===== config.mk =====
export PLATFORM = ihp-sg13g2
export DESIGN_NAME = mulchan_rd_req_ctrl
export DESIGN_NICKNAME = d
export VERILOG_FILES = /design/src/rtl/mulchan_rd_pkg.sv /design/src/rtl/mulchan_rd_req_ctrl_rr_arbiter.sv /design/src/rtl/mulchan_rd_req_ctrl.sv
export SDC_FILE = /design/constraint.sdc
export NUM_CORES = 1
export LEC_CHECK = 0
export BUFFER_PORTS_ARGS = -buffer_cell sg13g2_buf_2
export CAP_MARGIN = 20
export CELL_PAD_IN_SITES_DETAIL_PLACEMENT = 0
export CELL_PAD_IN_SITES_GLOBAL_PLACEMENT = 1
export CORE_AREA = 18 18 344 347
export DETAILED_ROUTE_END_ITERATION = 16
export DIE_AREA = 0 0 362 365
export PLACE_DENSITY_LB_ADDON = 0.1
export SYNTH_ARGS = -nofsm -noshare
export SYNTH_HDL_FRONTEND = slang
export SYNTH_SLANG_ARGS = --single-unit

===== constraint.sdc =====
create_clock -name clk -period 11.1 [get_ports clk]
set_input_delay 1.11 -clock clk [delete_from_list [all_inputs] [get_ports clk]]
set_output_delay 1.11 -clock clk [all_outputs]
set_load 0.02 [all_outputs]

===== src/rtl/mulchan_rd_pkg.sv =====
// Shared types and helpers for the multi-channel read-request controller.
package mulchan_rd_pkg;

  typedef enum logic {
    IDLE = 1'b0,
    REQ  = 1'b1
  } state_e;

  // Widest packed per-channel bus the slice helper accepts.
  localparam int unsigned SLICE_BUS_W = 1024;

  function automatic int clog2(input int n);
    int r;
    r = 0;
    for (int i = 0; i < 31; i++) begin
      if ((1 << i) < n) r = i + 1;
    end
    return r;
  endfunction

  // Field idx of width w from a bus packed with field 0 in the LSBs.
  function automatic logic [31:0] slice_extract(input logic [SLICE_BUS_W-1:0] bus,
                                                input int unsigned idx,
                                                input int unsigned w);
    logic [SLICE_BUS_W-1:0] sh;
    sh = bus >> (idx * w);
    return sh[31:0] & ~(32'hFFFF_FFFF << w);
  endfunction

endpackage


===== src/rtl/mulchan_rd_req_ctrl_rr_arbiter.sv =====
// Combinational round-robin pick: first eligible channel at or after ptr.
module rr_arbiter #(
  parameter int unsigned N    = 4,
  parameter int unsigned ID_W = 2
) (
  input  logic [N-1:0]    elig,
  input  logic [ID_W-1:0] ptr,
  output logic            grant_valid,
  output logic [ID_W-1:0] grant_id
);

  int idx;

  // Scan from the far end so the closest match to ptr is written last.
  always_comb begin
    grant_valid = 1'b0;
    grant_id    = '0;
    idx         = 0;
    for (int off = int'(N) - 1; off >= 0; off--) begin
      idx = int'(ptr) + off;
      if (idx >= int'(N)) idx = idx - int'(N);
      if (elig[idx]) begin
        grant_valid = 1'b1;
        grant_id    = ID_W'(idx);
      end
    end
  end

endmodule


===== src/rtl/mulchan_rd_req_ctrl.sv =====
// Multi-channel read-request generator: per-channel credit and ring addressing,
// round-robin pick, one burst request at a time over a valid/ready handshake.
module mulchan_rd_req_ctrl
  import mulchan_rd_pkg::*;
#(
  parameter int unsigned CH_NUM     = 4,
  parameter int unsigned AXI_WIDTH  = 64,
  parameter int unsigned ADDR_WIDTH = 30,
  parameter int unsigned CNT_WIDTH  = 11,
  parameter int unsigned FIFO_CAP   = 1024,
  parameter int unsigned MAX_OUT    = 2,
  parameter int unsigned ID_WIDTH   = clog2(CH_NUM)
) (
  input  logic                            clk,
  input  logic                            rst,
  input  logic [CH_NUM-1:0]               ch_enable,
  input  logic [CH_NUM-1:0]               ch_restart,
  input  logic [CH_NUM*ADDR_WIDTH-1:0]    ch_beg_addr,
  input  logic [CH_NUM*ADDR_WIDTH-1:0]    ch_end_addr,
  input  logic [CH_NUM*8-1:0]             ch_burst_len,
  input  logic [CH_NUM*CNT_WIDTH-1:0]     ch_fifo_cnt,
  input  logic [CNT_WIDTH-1:0]            watermark,
  output logic                            req_valid,
  input  logic                            req_ready,
  output logic [ADDR_WIDTH-1:0]           req_addr,
  output logic [7:0]                      req_len,
  output logic [ID_WIDTH-1:0]             req_id,
  input  logic                            done,
  input  logic [ID_WIDTH-1:0]             done_id,
  output logic [CH_NUM-1:0]               ch_busy,
  output logic                            err_underflow,
  output state_e                          dbg_state
);

  localparam int unsigned CW  = CNT_WIDTH + 2;
  localparam int unsigned AW1 = ADDR_WIDTH + 1;

  state_e                  state_q, state_d;
  logic [ADDR_WIDTH-1:0]   req_addr_q, req_addr_d;
  logic [7:0]              req_len_q, req_len_d;
  logic [ID_WIDTH-1:0]     req_id_q, req_id_d, rr_ptr_q, rr_ptr_d;
  logic                    err_q, err_d;
  logic [CH_NUM-1:0]       busy_q, busy_d;

  logic [ADDR_WIDTH-1:0]   addr_q [CH_NUM];
  logic [ADDR_WIDTH-1:0]   addr_d [CH_NUM];
  logic [2:0]              oc_q [CH_NUM];
  logic [2:0]              oc_d [CH_NUM];
  logic [CW-1:0]           ob_q [CH_NUM];
  logic [CW-1:0]           ob_d [CH_NUM];
  logic [7:0]              len_lat_q [CH_NUM];
  logic [7:0]              len_lat_d [CH_NUM];

  logic [ADDR_WIDTH-1:0]   beg_a [CH_NUM];
  logic [ADDR_WIDTH-1:0]   end_a [CH_NUM];
  logic [7:0]              blen [CH_NUM];
  logic [CNT_WIDTH-1:0]    fcnt [CH_NUM];
  logic [7:0]              eff_len [CH_NUM];
  logic [CW-1:0]           credit [CH_NUM];
  logic [CH_NUM-1:0]       elig, acc_hit, don_hit;

  logic                    grant_valid, accept;
  logic [ID_WIDTH-1:0]     grant_id;
  logic [CW-1:0]           req_rlen;
  logic [AW1-1:0]          inc, nxt, last;
  logic [ADDR_WIDTH-1:0]   wrap_addr;

  // An idle channel follows ch_burst_len; once bursts are in flight the latched length is used.
  always_comb begin
    for (int i = 0; i < CH_NUM; i++) begin
      beg_a[i]   = ADDR_WIDTH'(slice_extract(SLICE_BUS_W'(ch_beg_addr), i, ADDR_WIDTH));
      end_a[i]   = ADDR_WIDTH'(slice_extract(SLICE_BUS_W'(ch_end_addr), i, ADDR_WIDTH));
      blen[i]    = 8'(slice_extract(SLICE_BUS_W'(ch_burst_len), i, 8));
      fcnt[i]    = CNT_WIDTH'(slice_extract(SLICE_BUS_W'(ch_fifo_cnt), i, CNT_WIDTH));
      eff_len[i] = (oc_q[i] == '0) ? blen[i] : len_lat_q[i];
      credit[i]  = CW'(fcnt[i]) + ob_q[i] + CW'(eff_len[i]) + CW'(1);
      elig[i]    = ch_enable[i] && (oc_q[i] < 3'(MAX_OUT)) && (fcnt[i] < watermark) &&
                   (credit[i] <= CW'(FIFO_CAP));
    end
  end

  rr_arbiter #(.N(CH_NUM), .ID_W(ID_WIDTH)) u_arb (
    .elig        (elig),
    .ptr         (rr_ptr_q),
    .grant_valid (grant_valid),
    .grant_id    (grant_id)
  );

  // Handshake: req_valid rises the cycle after a pick and stays high with
  // req_addr/len/id frozen until the cycle where req_valid && req_ready (the accept).
  always_comb begin
    state_d    = state_q;
    req_addr_d = req_addr_q;
    req_len_d  = req_len_q;
    req_id_d   = req_id_q;
    rr_ptr_d   = rr_ptr_q;
    accept     = 1'b0;
    case (state_q)
      IDLE: begin
        if (grant_valid) begin
          req_addr_d = addr_q[grant_id];
          req_len_d  = eff_len[grant_id];
          req_id_d   = grant_id;
          state_d    = REQ;
        end
      end
      REQ: begin
        if (req_ready) begin
          accept   = 1'b1;
          state_d  = IDLE;
          rr_ptr_d = (req_id_q == ID_WIDTH'(CH_NUM - 1)) ? '0 : req_id_q + ID_WIDTH'(1);
        end
      end
      default: state_d = IDLE;
    endcase
  end

  // Ring wrap: restart at beg when the following burst would run past end.
  always_comb begin
    req_rlen  = CW'(req_len_q) + CW'(1);
    inc       = (AW1'(req_len_q) + AW1'(1)) * AW1'(AXI_WIDTH / 8);
    nxt       = {1'b0, addr_q[req_id_q]} + inc;
    last      = nxt + inc - AW1'(1);
    wrap_addr = (last > {1'b0, end_a[req_id_q]}) ? beg_a[req_id_q] : nxt[ADDR_WIDTH-1:0];
  end

  always_comb begin
    err_d = err_q;
    for (int i = 0; i < CH_NUM; i++) begin
      acc_hit[i] = accept && (req_id_q == ID_WIDTH'(i));
      don_hit[i] = done && (done_id == ID_WIDTH'(i)) && (oc_q[i] != '0);
      if (done && (done_id == ID_WIDTH'(i)) && (oc_q[i] == '0)) err_d = 1'b1;
      if (acc_hit[i] && !don_hit[i])      oc_d[i] = oc_q[i] + 3'd1;
      else if (!acc_hit[i] && don_hit[i]) oc_d[i] = oc_q[i] - 3'd1;
      else                                oc_d[i] = oc_q[i];
      ob_d[i] = ob_q[i] + (acc_hit[i] ? req_rlen : '0) -
                (don_hit[i] ? (CW'(len_lat_q[i]) + CW'(1)) : '0);
      len_lat_d[i] = acc_hit[i] ? req_len_q : ((oc_q[i] == '0) ? blen[i] : len_lat_q[i]);
      addr_d[i] = addr_q[i];
      if (acc_hit[i])    addr_d[i] = wrap_addr;
      if (ch_restart[i]) addr_d[i] = beg_a[i];
      busy_d[i] = (oc_q[i] != '0);
    end
  end

  always_ff @(posedge clk) begin
    if (rst) begin
      state_q    <= IDLE;
      req_addr_q <= '0;
      req_len_q  <= '0;
      req_id_q   <= '0;
      rr_ptr_q   <= '0;
      err_q      <= 1'b0;
      busy_q     <= '0;
      for (int i = 0; i < CH_NUM; i++) begin
        addr_q[i]    <= beg_a[i];
        oc_q[i]      <= '0;
        ob_q[i]      <= '0;
        len_lat_q[i] <= '0;
      end
    end else begin
      state_q    <= state_d;
      req_addr_q <= req_addr_d;
      req_len_q  <= req_len_d;
      req_id_q   <= req_id_d;
      rr_ptr_q   <= rr_ptr_d;
      err_q      <= err_d;
      busy_q     <= busy_d;
      for (int i = 0; i < CH_NUM; i++) begin
        addr_q[i]    <= addr_d[i];
        oc_q[i]      <= oc_d[i];
        ob_q[i]      <= ob_d[i];
        len_lat_q[i] <= len_lat_d[i];
      end
    end
  end

  assign req_valid     = (state_q == REQ);
  assign req_addr      = req_addr_q;
  assign req_len       = req_len_q;
  assign req_id        = req_id_q;
  assign ch_busy       = busy_q;
  assign err_underflow = err_q;
  assign dbg_state     = state_q;

endmodule


==> results of run 1 <==
## critical path, cell delays in order, from the launching register on
cell      delay, ps
dfrbpq_1        400
mux4_1          300
buf_1           170
or2_1           160
o21ai_1          70
a221oi_1        400
buf_1           250
xnor2_1         140
nor4_2          270
nand2_2         140
nor3_2          100
a221oi_1        110
nor4_1          650
nor4_1          200
or4_1           220
nor4_1          260
and3_1          180
a221oi_1        110
o21ai_1         290
a21o_2          210
buf_1           190
buf_1           200
buf_1           220
buf_1           230
buf_1           230
o21ai_1         110
a22oi_1         100
## synthesized netlist by cell type, drive strengths merged
master	instances	share of area
a21o	81	0.019
a21oi	192	0.033
a221oi	65	0.018
a22oi	212	0.043
and2	126	0.021
and3	24	0.0057
and4	17	0.0046
buf	552	0.095
dfrbpq	266	0.24
inv	242	0.025
mux2	159	0.054
mux4	72	0.051
nand2	324	0.044
nand2b	167	0.028
nand3	115	0.019
nand3b	18	0.0043
nand4	56	0.011
nor2	421	0.057
nor2b	54	0.0092
nor3	123	0.021
nor4	58	0.013
o21ai	368	0.062
or2	69	0.012
or3	28	0.0066
or4	18	0.0049
tiehi	1	0.00014
xnor2	272	0.074
xor2	78	0.021
## per-stage QoR
step                power [mW]  cells  hold slack (ps)  area, µm²
floorplan                4.306   4443            308.4      55580
global placement         4.783   4520            278.7      55730
detailed placement       4.783   4520            277.4      55730
CTS                      5.788   4570            285.4      58000
global route             6.168   4570            295.0      58000
finish                   5.820   4570            288.6      58000
## cell families after synthesis
logic type / synth area share
other cells: 0.0001353
buf+inv: 0.1201
mux: 0.1049
xor+xnor: 0.09469
simple gates: 0.2624
flops: 0.2429
compound gates: 0.1749
## final cells by class
class,instances,area share
Clock buffer,50,0.03910
Inverter,242,0.02281
Multi-Input combinational cell,3117,0.5893
Sequential cell,266,0.2247
Tie cell,266,0.03329
Timing Repair Buffer,629,0.09082
## layer usage
metal	track usage	wire length [µm]	share of wire
Metal2	0.3380	71980	0.49
Metal3	0.2305	67080	0.45
Metal4	0.005999	8352	0.057
Metal5	0	338	0.0023
## worst max path at each step
stage          slack (ps)                        to
2_1_floorplan        7110  req_addr[0]$_SDFFE_PP0P_
3_3_place_gp         5220   addr_q[3][16]$_DFFE_PP_
3_5_place_dp         5190   addr_q[1][29]$_DFFE_PP_
4_1_cts              5170   addr_q[1][29]$_DFFE_PP_
5_1_grt              4580   addr_q[0][28]$_DFFE_PP_
6_report             5020   addr_q[1][29]$_DFFE_PP_
## registers in the layout, indices dropped and copies added, names as in the netlist, named ones only
signal         cells
addr_q           120
ch_busy            4
dbg_state          1
err_underflow      1
len_lat_q         32
ob_q              52
oc_q              12
req_addr          30
req_id             2
req_len            8
rr_ptr_q           2
## power by group through the flow
stage                     sequential, mW  combinational, mW  clock, mW
after global routing                1.68               3.46       1.03
after global placement              1.67               3.11          0
after detailed placement            1.67               3.11          0
after CTS                           1.66               3.14      0.992
after floorplan                     1.62               2.69          0
final                               1.66               3.17      0.995
==> flow_metrics.tcl, run 1 <==
set metrics [dict create \
    nets 4906 \
    crit_path_end_kind "flop" \
    worstSetupPathType "reg2reg" \
    grt_max_degree 9 \
    cts_hold_buffers 0 \
    synth_area_um2 53660 \
    yosys.cell_types.count 41 \
    final_common_cell "nor2_1" \
    cts.clk_slew.worst_paths_ps 30 \
    gp_congestion 0.5980 \
    n_fill_cell 6318 \
    setup_slack_ps 5020 \
    setup_tns_ps 0 \
    final_cell_mix "nor2_1 (420), buf_2 (387), o21ai_1 (368)" \
    die_height_um 365 \
    drv_fanout 0 \
    clk_root_buffer_cell "buf_16" \
    cts_tree "done" \
    reg2reg_to "addr_q[1][29]$_DFFE_PP_" \
    seq_power_share 0.285 \
    finalHoldViolations 0 \
    power_density_nw_per_um2 100.3 \
    vias 30030 \
    port_buffers 387 \
    swShare 0.4047 \
    route.detailed.wl_per_inst_um 32.33 \
    routed_wirelength_mm 147.7 \
    synthCells 4178 \
    startpoint_type "flop" \
    required_ps 11240 \
    pwr-share-comb 0.544 \
    worstRegToRegCells 26 \
    cts_resized 0 \
    p_clk_frac 0.171 \
    cts_max_path_buffers 3 \
    dpl.hpwl_mm 122.1 \
    rows 86 \
    intPower_mw 3.461 \
    route.detailed.drc 0 \
    register_area_um2 13030 \
    yosys_warnings 1 \
    rsz0062_at_grt "false" \
    final.min_clock_period_ps 6080 \
    skew_ps 12.51 \
    htreeDepth 3 \
    syn2layout_area_growth_pct 8.085 \
    first_pass_iters 5 \
    die_area_um2 132100 \
    io_pins 388 \
    drv_cap 0 \
    die_width_um 362 \
    antenna_found_initial 1 \
    setup_viol 0 \
    diodes 0 \
    power.switching_mw 2.356 \
    cp.arrival_ps 6220 \
    multi_input_area_um2 34180 \
    drtIter0Drc 2168 \
    grt_use_total 0.1407 \
    fmax_ghz 0.1645 \
    cts_setup_buffers 0 \
    grt_first_pass_wirelength_mm 214.2 \
    yosys_register_bits 266 \
    core_area_um2 105800 \
    dp_slack_ps 5188 \
    num_tap_cells 0 \
    worstHoldStart "err_underflow$_SDFFE_PP0P_" \
    ys_seq_area_frac 0.2429 \
    fin_util 0.5482 \
    run_status "finished, final reports clean" \
    min_to "err_underflow$_SDFFE_PP0P_" \
    max-vdd-ir-drop_uv 4139 \
    slew_violations 0 \
    clock_latency_ps 290 \
    worst_pin_slew_ps 755.7 \
    cts_buffers 43 \
    start_util 0.5072 \
    leakage_nw 3228 \
    crit_fanout 8 \
    drtAntennaViolNets 0 \
    hold_depth 2 \
    cts_sinks 266 \
    post-route-period-util 0.5477 \
    viasPerCell 6.572 \
    grt.overflow.total 0 \
    regToRegSetupSlack_ps 5020 \
    min_path_type "reg2reg" \
    slew_headroom 0.6986 \
    avgSynthCellArea_um2 12.84 \
    drive_gt1_frac 0.1022 \
    grt_pass1_vias 29210 \
]
No activity file was read; power rests on OpenSTA's default activity.
==> inputs of run 2 (changes only) <==
CORE_AREA = 18 18 357 360   (was 18 18 344 347)
DIE_AREA = 0 0 375 378   (was 0 0 362 365)
clock period = 6.3 ns   (was 11.1 ns; I/O delays follow)
==> run 2 against run 1 <==
Count of clock-buffer cells in the layout is the same. First-iteration DRC count shrank 17%. Sequential power is 76% higher. Clock power increased by 77%. Die area grew 7.3%. Critical path type unchanged. Cell count grew 0.33%. Core utilization shrank 4.3 points. Non-clock buffer count rose by 15. Routed wire length rose by 1.5%. Combinational power up 78%.
==> flow_metrics.tcl, run 2 (same netlist as run 1, synthesis figures left out) <==
set metrics [dict create \
    post-route-period-util 0.9031 \
    grt.overflow.total 0 \
    route.detailed.drc 0 \
    route.detailed.wl_per_inst_um 32.69 \
    final_cell_mix "nor2_1 (420), buf_2 (393), o21ai_1 (368)" \
    drtIter0Drc 1796 \
    crit_fanout 8 \
    slew_violations 0 \
    cts.clk_slew.worst_paths_ps 30 \
    skew_ps 14.27 \
    setup_tns_ps 0 \
    required_ps 6440 \
    cp_top_family "compound AO/OA/AOI/OAI gates" \
    post-place-cells 4535 \
    fmax_ghz 0.1758 \
    cts_hold_buffers 0 \
    drv_fanout 0 \
    first_pass_iters 5 \
    drtAntennaViolNets 0 \
    core_area_um2 115100 \
    clock_latency_ps 290 \
    setup_slack_ps 610.8 \
    power_density_nw_per_um2 177.4 \
    timing.critical_path.buf_inv 8 \
    cp.arrival_ps 5830 \
    clk_root_buffer_cell "buf_16" \
    gp_congestion 0.5644 \
    seq_power_share 0.283 \
    final_common_cell "nor2_1" \
    drv_cap 0 \
    viasPerCell 6.494 \
    cp_slowest_stage_delay_ps 350 \
    regMostFlops "addr_q" \
    pwr-share-comb 0.547 \
    cts_buffers 43 \
    num_tap_cells 0 \
    syn2layout_area_growth_pct 8.308 \
    routed_wirelength_mm 149.9 \
    p_clk_frac 0.171 \
    rsz0062_at_grt "false" \
    io_pins 388 \
    grt_pass1_vias 29180 \
    setup_viol 0 \
    finalHoldViolations 0 \
    cts_tree "done" \
    die_area_um2 141800 \
    nets 4921 \
    cts_max_path_buffers 3 \
    cp_slowest_cell "a221oi_1" \
    top_regs "addr_q: 120 flops, ob_q: 52 flops, len_lat_q: 32 flops" \
    antenna_found_initial 2 \
    worstSetupPathType "reg2reg" \
    final.min_clock_period_ps 5689 \
    diodes 0 \
    die_height_um 378 \
    grt_first_pass_wirelength_mm 217.3 \
    min_path_type "reg2reg" \
    vias 29770 \
    startpoint_type "flop" \
    crit_path_end_kind "flop" \
    grt_max_degree 9 \
    port_buffers 387 \
    instances_no_fill 4585 \
    run_status "finished, final reports clean" \
    largest_reg_flops 120 \
    drive_gt1_frac 0.1032 \
    dp_slack_ps 681.1 \
    power.switching_mw 4.194 \
    worst_pin_slew_ps 714.5 \
    die_width_um 375 \
    max-vdd-ir-drop_uv 8864 \
    dpl.hpwl_mm 125.1 \
    power_mw 10.31 \
    rows 90 \
    swShare 0.4067 \
    cts_resized 0 \
    start_util 0.4661 \
    leakage_nw 3790 \
    slew_headroom 0.7150 \
    crit_top_cell "buf_1" \
    cts_setup_buffers 0 \
    htreeDepth 3 \
    intPower_mw 6.113 \
    grt_use_total 0.1327 \
    cts_sinks 266 \
]
[run 2: cell count changes in the layout (fill, tap and decap cells not counted)]
cell	previous run	this run
buf_2	387	393
buf_1	242	251
[run 2: final cells by class]
cell class | count | area (µm²)
clock buffers | 50 | 2268
fillers | 7079 | 57000
inverters | 242 | 1323
multi-input cells | 3117 | 34180
flip-flops and latches | 266 | 13030
tie cells | 266 | 1931
repair buffers | 644 | 5387
[run 2: through the flow]
step | area, µm² | hold slack (ps) | utilization
finish | 58120 | 326.5 | 0.5048
global route | 58120 | 342.7 | 0.5048
CTS | 58120 | 325.5 | 0.5048
detailed placement | 55850 | 318.1 | 0.4851
global placement | 55850 | 314.3 | 0.4851
floorplan | 55580 | 308.4 | -
[run 2: worst paths after layout]
check                            from                  endpoint  slack, ps  depth (start not counted)
max                              flop   addr_q[3][14]$_DFFE_PP_        610                         26
min          req_addr[2]$_SDFFE_PP0P_  req_addr[2]$_SDFFE_PP0P_        330                          2
max reg2reg                      flop   addr_q[3][14]$_DFFE_PP_        610                         26
min reg2reg  req_addr[2]$_SDFFE_PP0P_  req_addr[2]$_SDFFE_PP0P_        330                          2
[run 2: power groups by stage]
stage | registers (mW) | clock network (mW) | logic [mW]
2_1_floorplan | 2.85 | 0 | 4.73
4_1_cts | 2.92 | 1.76 | 5.60
3_5_place_dp | 2.93 | 0 | 5.56
5_1_grt | 2.95 | 1.82 | 6.16
6_report | 2.92 | 1.76 | 5.64
3_3_place_gp | 2.93 | 0 | 5.57
[run 2: tightest hold or removal path, delay by kind of cell, from the launching register on]
kind	cells	cell delay, ps
flops	1	180
compound gates	2	110
[run 2: metal layers]
layer   routed length (µm)  global-route usage  vias up
Metal2               79010              0.3370    13950
Metal5                  54                   0        -
Metal3               63180              0.2032      844
Metal4                7654            0.005264        8
Metal1                   -                   -    14980
==> inputs of run 3 (changes only) <==
ABC_AREA = 1   (was default)
CORE_AREA = 18 18 336 339   (was 18 18 357 360)
DIE_AREA = 0 0 354 357   (was 0 0 375 378)
==> run 3 against run 2 <==
Combinational power down 6.4%. Clock power about the same. Core utilization up 0.68 points. Final area down 11%. Fmax up 6.8%. Critical path type unchanged.
==> flow_metrics.tcl, run 3 <==
set metrics [dict create \
    gp_congestion 0.5811 \
    cts_setup_buffers 0 \
    synth_area_um2 45180 \
    grt_first_pass_wirelength_mm 196.4 \
    htreeDepth 3 \
    clock_latency_ps 280 \
    die_area_um2 126400 \
    synth.area.mux_share 0.001205 \
    ys_seq_area_frac 0.2885 \
    setup_viol 0 \
    routed_wirelength_mm 135.8 \
    crit_path_end_kind "flop" \
    route.detailed.wl_per_inst_um 29.84 \
    register_area_um2 13030 \
    setup_tns_ps 0 \
    top_regs "addr_q: 120 flops, ob_q: 52 flops, len_lat_q: 32 flops" \
    regToRegSetupSlack_ps 980 \
    antenna_found_initial 0 \
    io_pins 388 \
    port_buffers 387 \
    cp_slowest_cell "xnor2_1" \
    worstSetupPathType "reg2reg" \
    yosys_warnings 1 \
    yosys_register_bits 266 \
    n_fill_cell 6372 \
    crit_fanout 8 \
    run_status "finished, final reports clean" \
    nets 4887 \
    route.detailed.drc 0 \
    cts_sinks 266 \
    rsz0062_at_grt "false" \
    cts_hold_buffers 0 \
    slew_violations 0 \
    worst_pin_slew_ps 635.4 \
    grt_use_total 0.1361 \
    skew_ps 12.92 \
    clk_root_buffer_cell "buf_16" \
    grt_max_degree 9 \
    synthCells 3942 \
    final.min_clock_period_ps 5325 \
    first_pass_iters 5 \
    synth_flop_cell "dfrbpq_1" \
    core_area_um2 100900 \
    largest_reg_flops 120 \
    final_common_cell "nand2_1" \
    synthSimpleGateAreaFrac 0.3590 \
    die_height_um 357 \
    yosys.area_share.xor_xnor 0.07262 \
    drv_fanout 0 \
    diodes 0 \
    slew_headroom 0.7466 \
    metal2_length_mm 66.03 \
    grt.overflow.total 0 \
    netlist_top_cells_count "nand2_1 (745), nor2_1 (451), inv_1 (362)" \
    cts.clk_slew.worst_paths_ps 30 \
    design_area_um2 51630 \
    leakage_nw 3244 \
    avgSynthCellArea_um2 11.46 \
    drtIter0Drc 1782 \
    num_tap_cells 0 \
    syn2layout_area_growth_pct 14.26 \
    cp.arrival_ps 5480 \
    synth_comb_area_leader "simple AND/OR/NAND/NOR gates" \
    power_mw 9.901 \
    viasPerCell 6.026 \
    multi_input_area_um2 27300 \
    regMostFlops "addr_q" \
    place_area_um2 49360 \
    min_path_type "reg2reg" \
    finalHoldViolations 0 \
    fmax_ghz 0.1878 \
    dpl.hpwl_mm 113.4 \
    fin_hold_ws_ps 306.6 \
    cts_max_path_buffers 3 \
    cts_buffers 43 \
    crit_top_cell "nand3_1" \
    routed-wl-metal4_mm 6.860 \
    start_util 0.4478 \
    drv_cap 0 \
    wl_metal3_mm 62.64 \
    max-vdd-ir-drop_uv 6898 \
    required_ps 6460 \
    cp_slowest_stage_delay_ps 300 \
    timing.critical_path.buf_inv 8 \
    synth_area_leaders "dfrbpq_1 (29%), nand2_1 (12%), nor2_1 (7.2%)" \
    cp_top_family "simple AND/OR/NAND/NOR gates" \
    synth.most_common_cell "nand2_1" \
    drtAntennaViolNets 0 \
    startpoint_type "flop" \
    power_density_nw_per_um2 191.8 \
    cts_tree "done" \
    post-route-period-util 0.8452 \
    cts_resized 0 \
    grt_pass1_vias 26480 \
    rows 84 \
    synth-compound-area-share 0.1712 \
    synth_top_area_cell "dfrbpq_1" \
    synth_top_area_share 0.2885 \
    final_cell_mix "nand2_1 (745), nor2_1 (451), buf_2 (388)" \
    die_width_um 354 \
    yosys.cell_types.count 36 \
    vias 27420 \
    drive_gt1_frac 0.1167 \
]
run 3: cell count changes after synthesis, moves of 56 or more:
cell      before  now
nand2_1      321  745
nand3_1      115  337
buf_1        382  215
mux2_1       159    3
xnor2_1      272  127
o21ai_1      368  234
inv_1        239  362
mux4_1        72    0
nor3_1       119   55
nand2_2        3   66
nand2b_1     167  105
and2_1       126   67
a22oi_1      212  268
run 3: area by class of cell:
class                   instances  area share
repair buffers                599     0.09785
flip-flops and latches        266      0.2524
clock buffers                  50     0.04393
inverters                     370     0.03964
tie cells                     266     0.03740
multi-input cells            3000      0.5288
run 3: through the flow:
| stage | util | worst slack [ps] | instances |
|---|---|---|---|
| after global placement | 0.4892 | 1086 | 4501 |
| final | 0.5117 | 975.5 | 4551 |
| after floorplan | - | 2663 | 4207 |
| after global routing | 0.5117 | 480.3 | 4551 |
| after CTS | 0.5117 | 1014 | 4551 |
| after detailed placement | 0.4892 | 1062 | 4501 |
run 3: report_power, final:
part | switching [mW] | internal (mW) | total, mW
combinational | 3.49 | 1.79 | 5.28
clock | 0.598 | 1.15 | 1.76
sequential | 0.192 | 2.67 | 2.86
run 3: final timing paths:
path                      startpoint                       to  cells after the start
min reg2reg  oc_q[2][2]$_SDFFE_PP0P_  oc_q[2][2]$_SDFFE_PP0P_                      1
max                             flop  addr_q[2][10]$_DFFE_PP_                     35
max reg2reg                     flop  addr_q[2][10]$_DFFE_PP_                     35
min          oc_q[2][2]$_SDFFE_PP0P_  oc_q[2][2]$_SDFFE_PP0P_                      1
run 3: kinds of logic after synthesis:
group	count (synthesis)
AOI/OAI and AO/OA	779
DFF	266
xor gates and xnor gates	226
muxes	3
other	1
buffers and inverters	675
and+or+nand+nor	1992
run 3: layer usage:
layer | global-route usage | part of all wire
Metal2 | 0.3218 | 0.49
Metal3 | 0.2268 | 0.46
Metal4 | 0.005521 | 0.051
Metal5 | 0.0003484 | 0.0019
run 3: worst register-to-register path: cells and delay by family (launching register included):
kind	cells	stage delay [ps]
flip-flops	1	210
buffers and inverters	8	1560
AO/OA/AOI/OAI	3	290
XOR/XNOR	2	580
AND/OR/NAND/NOR	22	2530
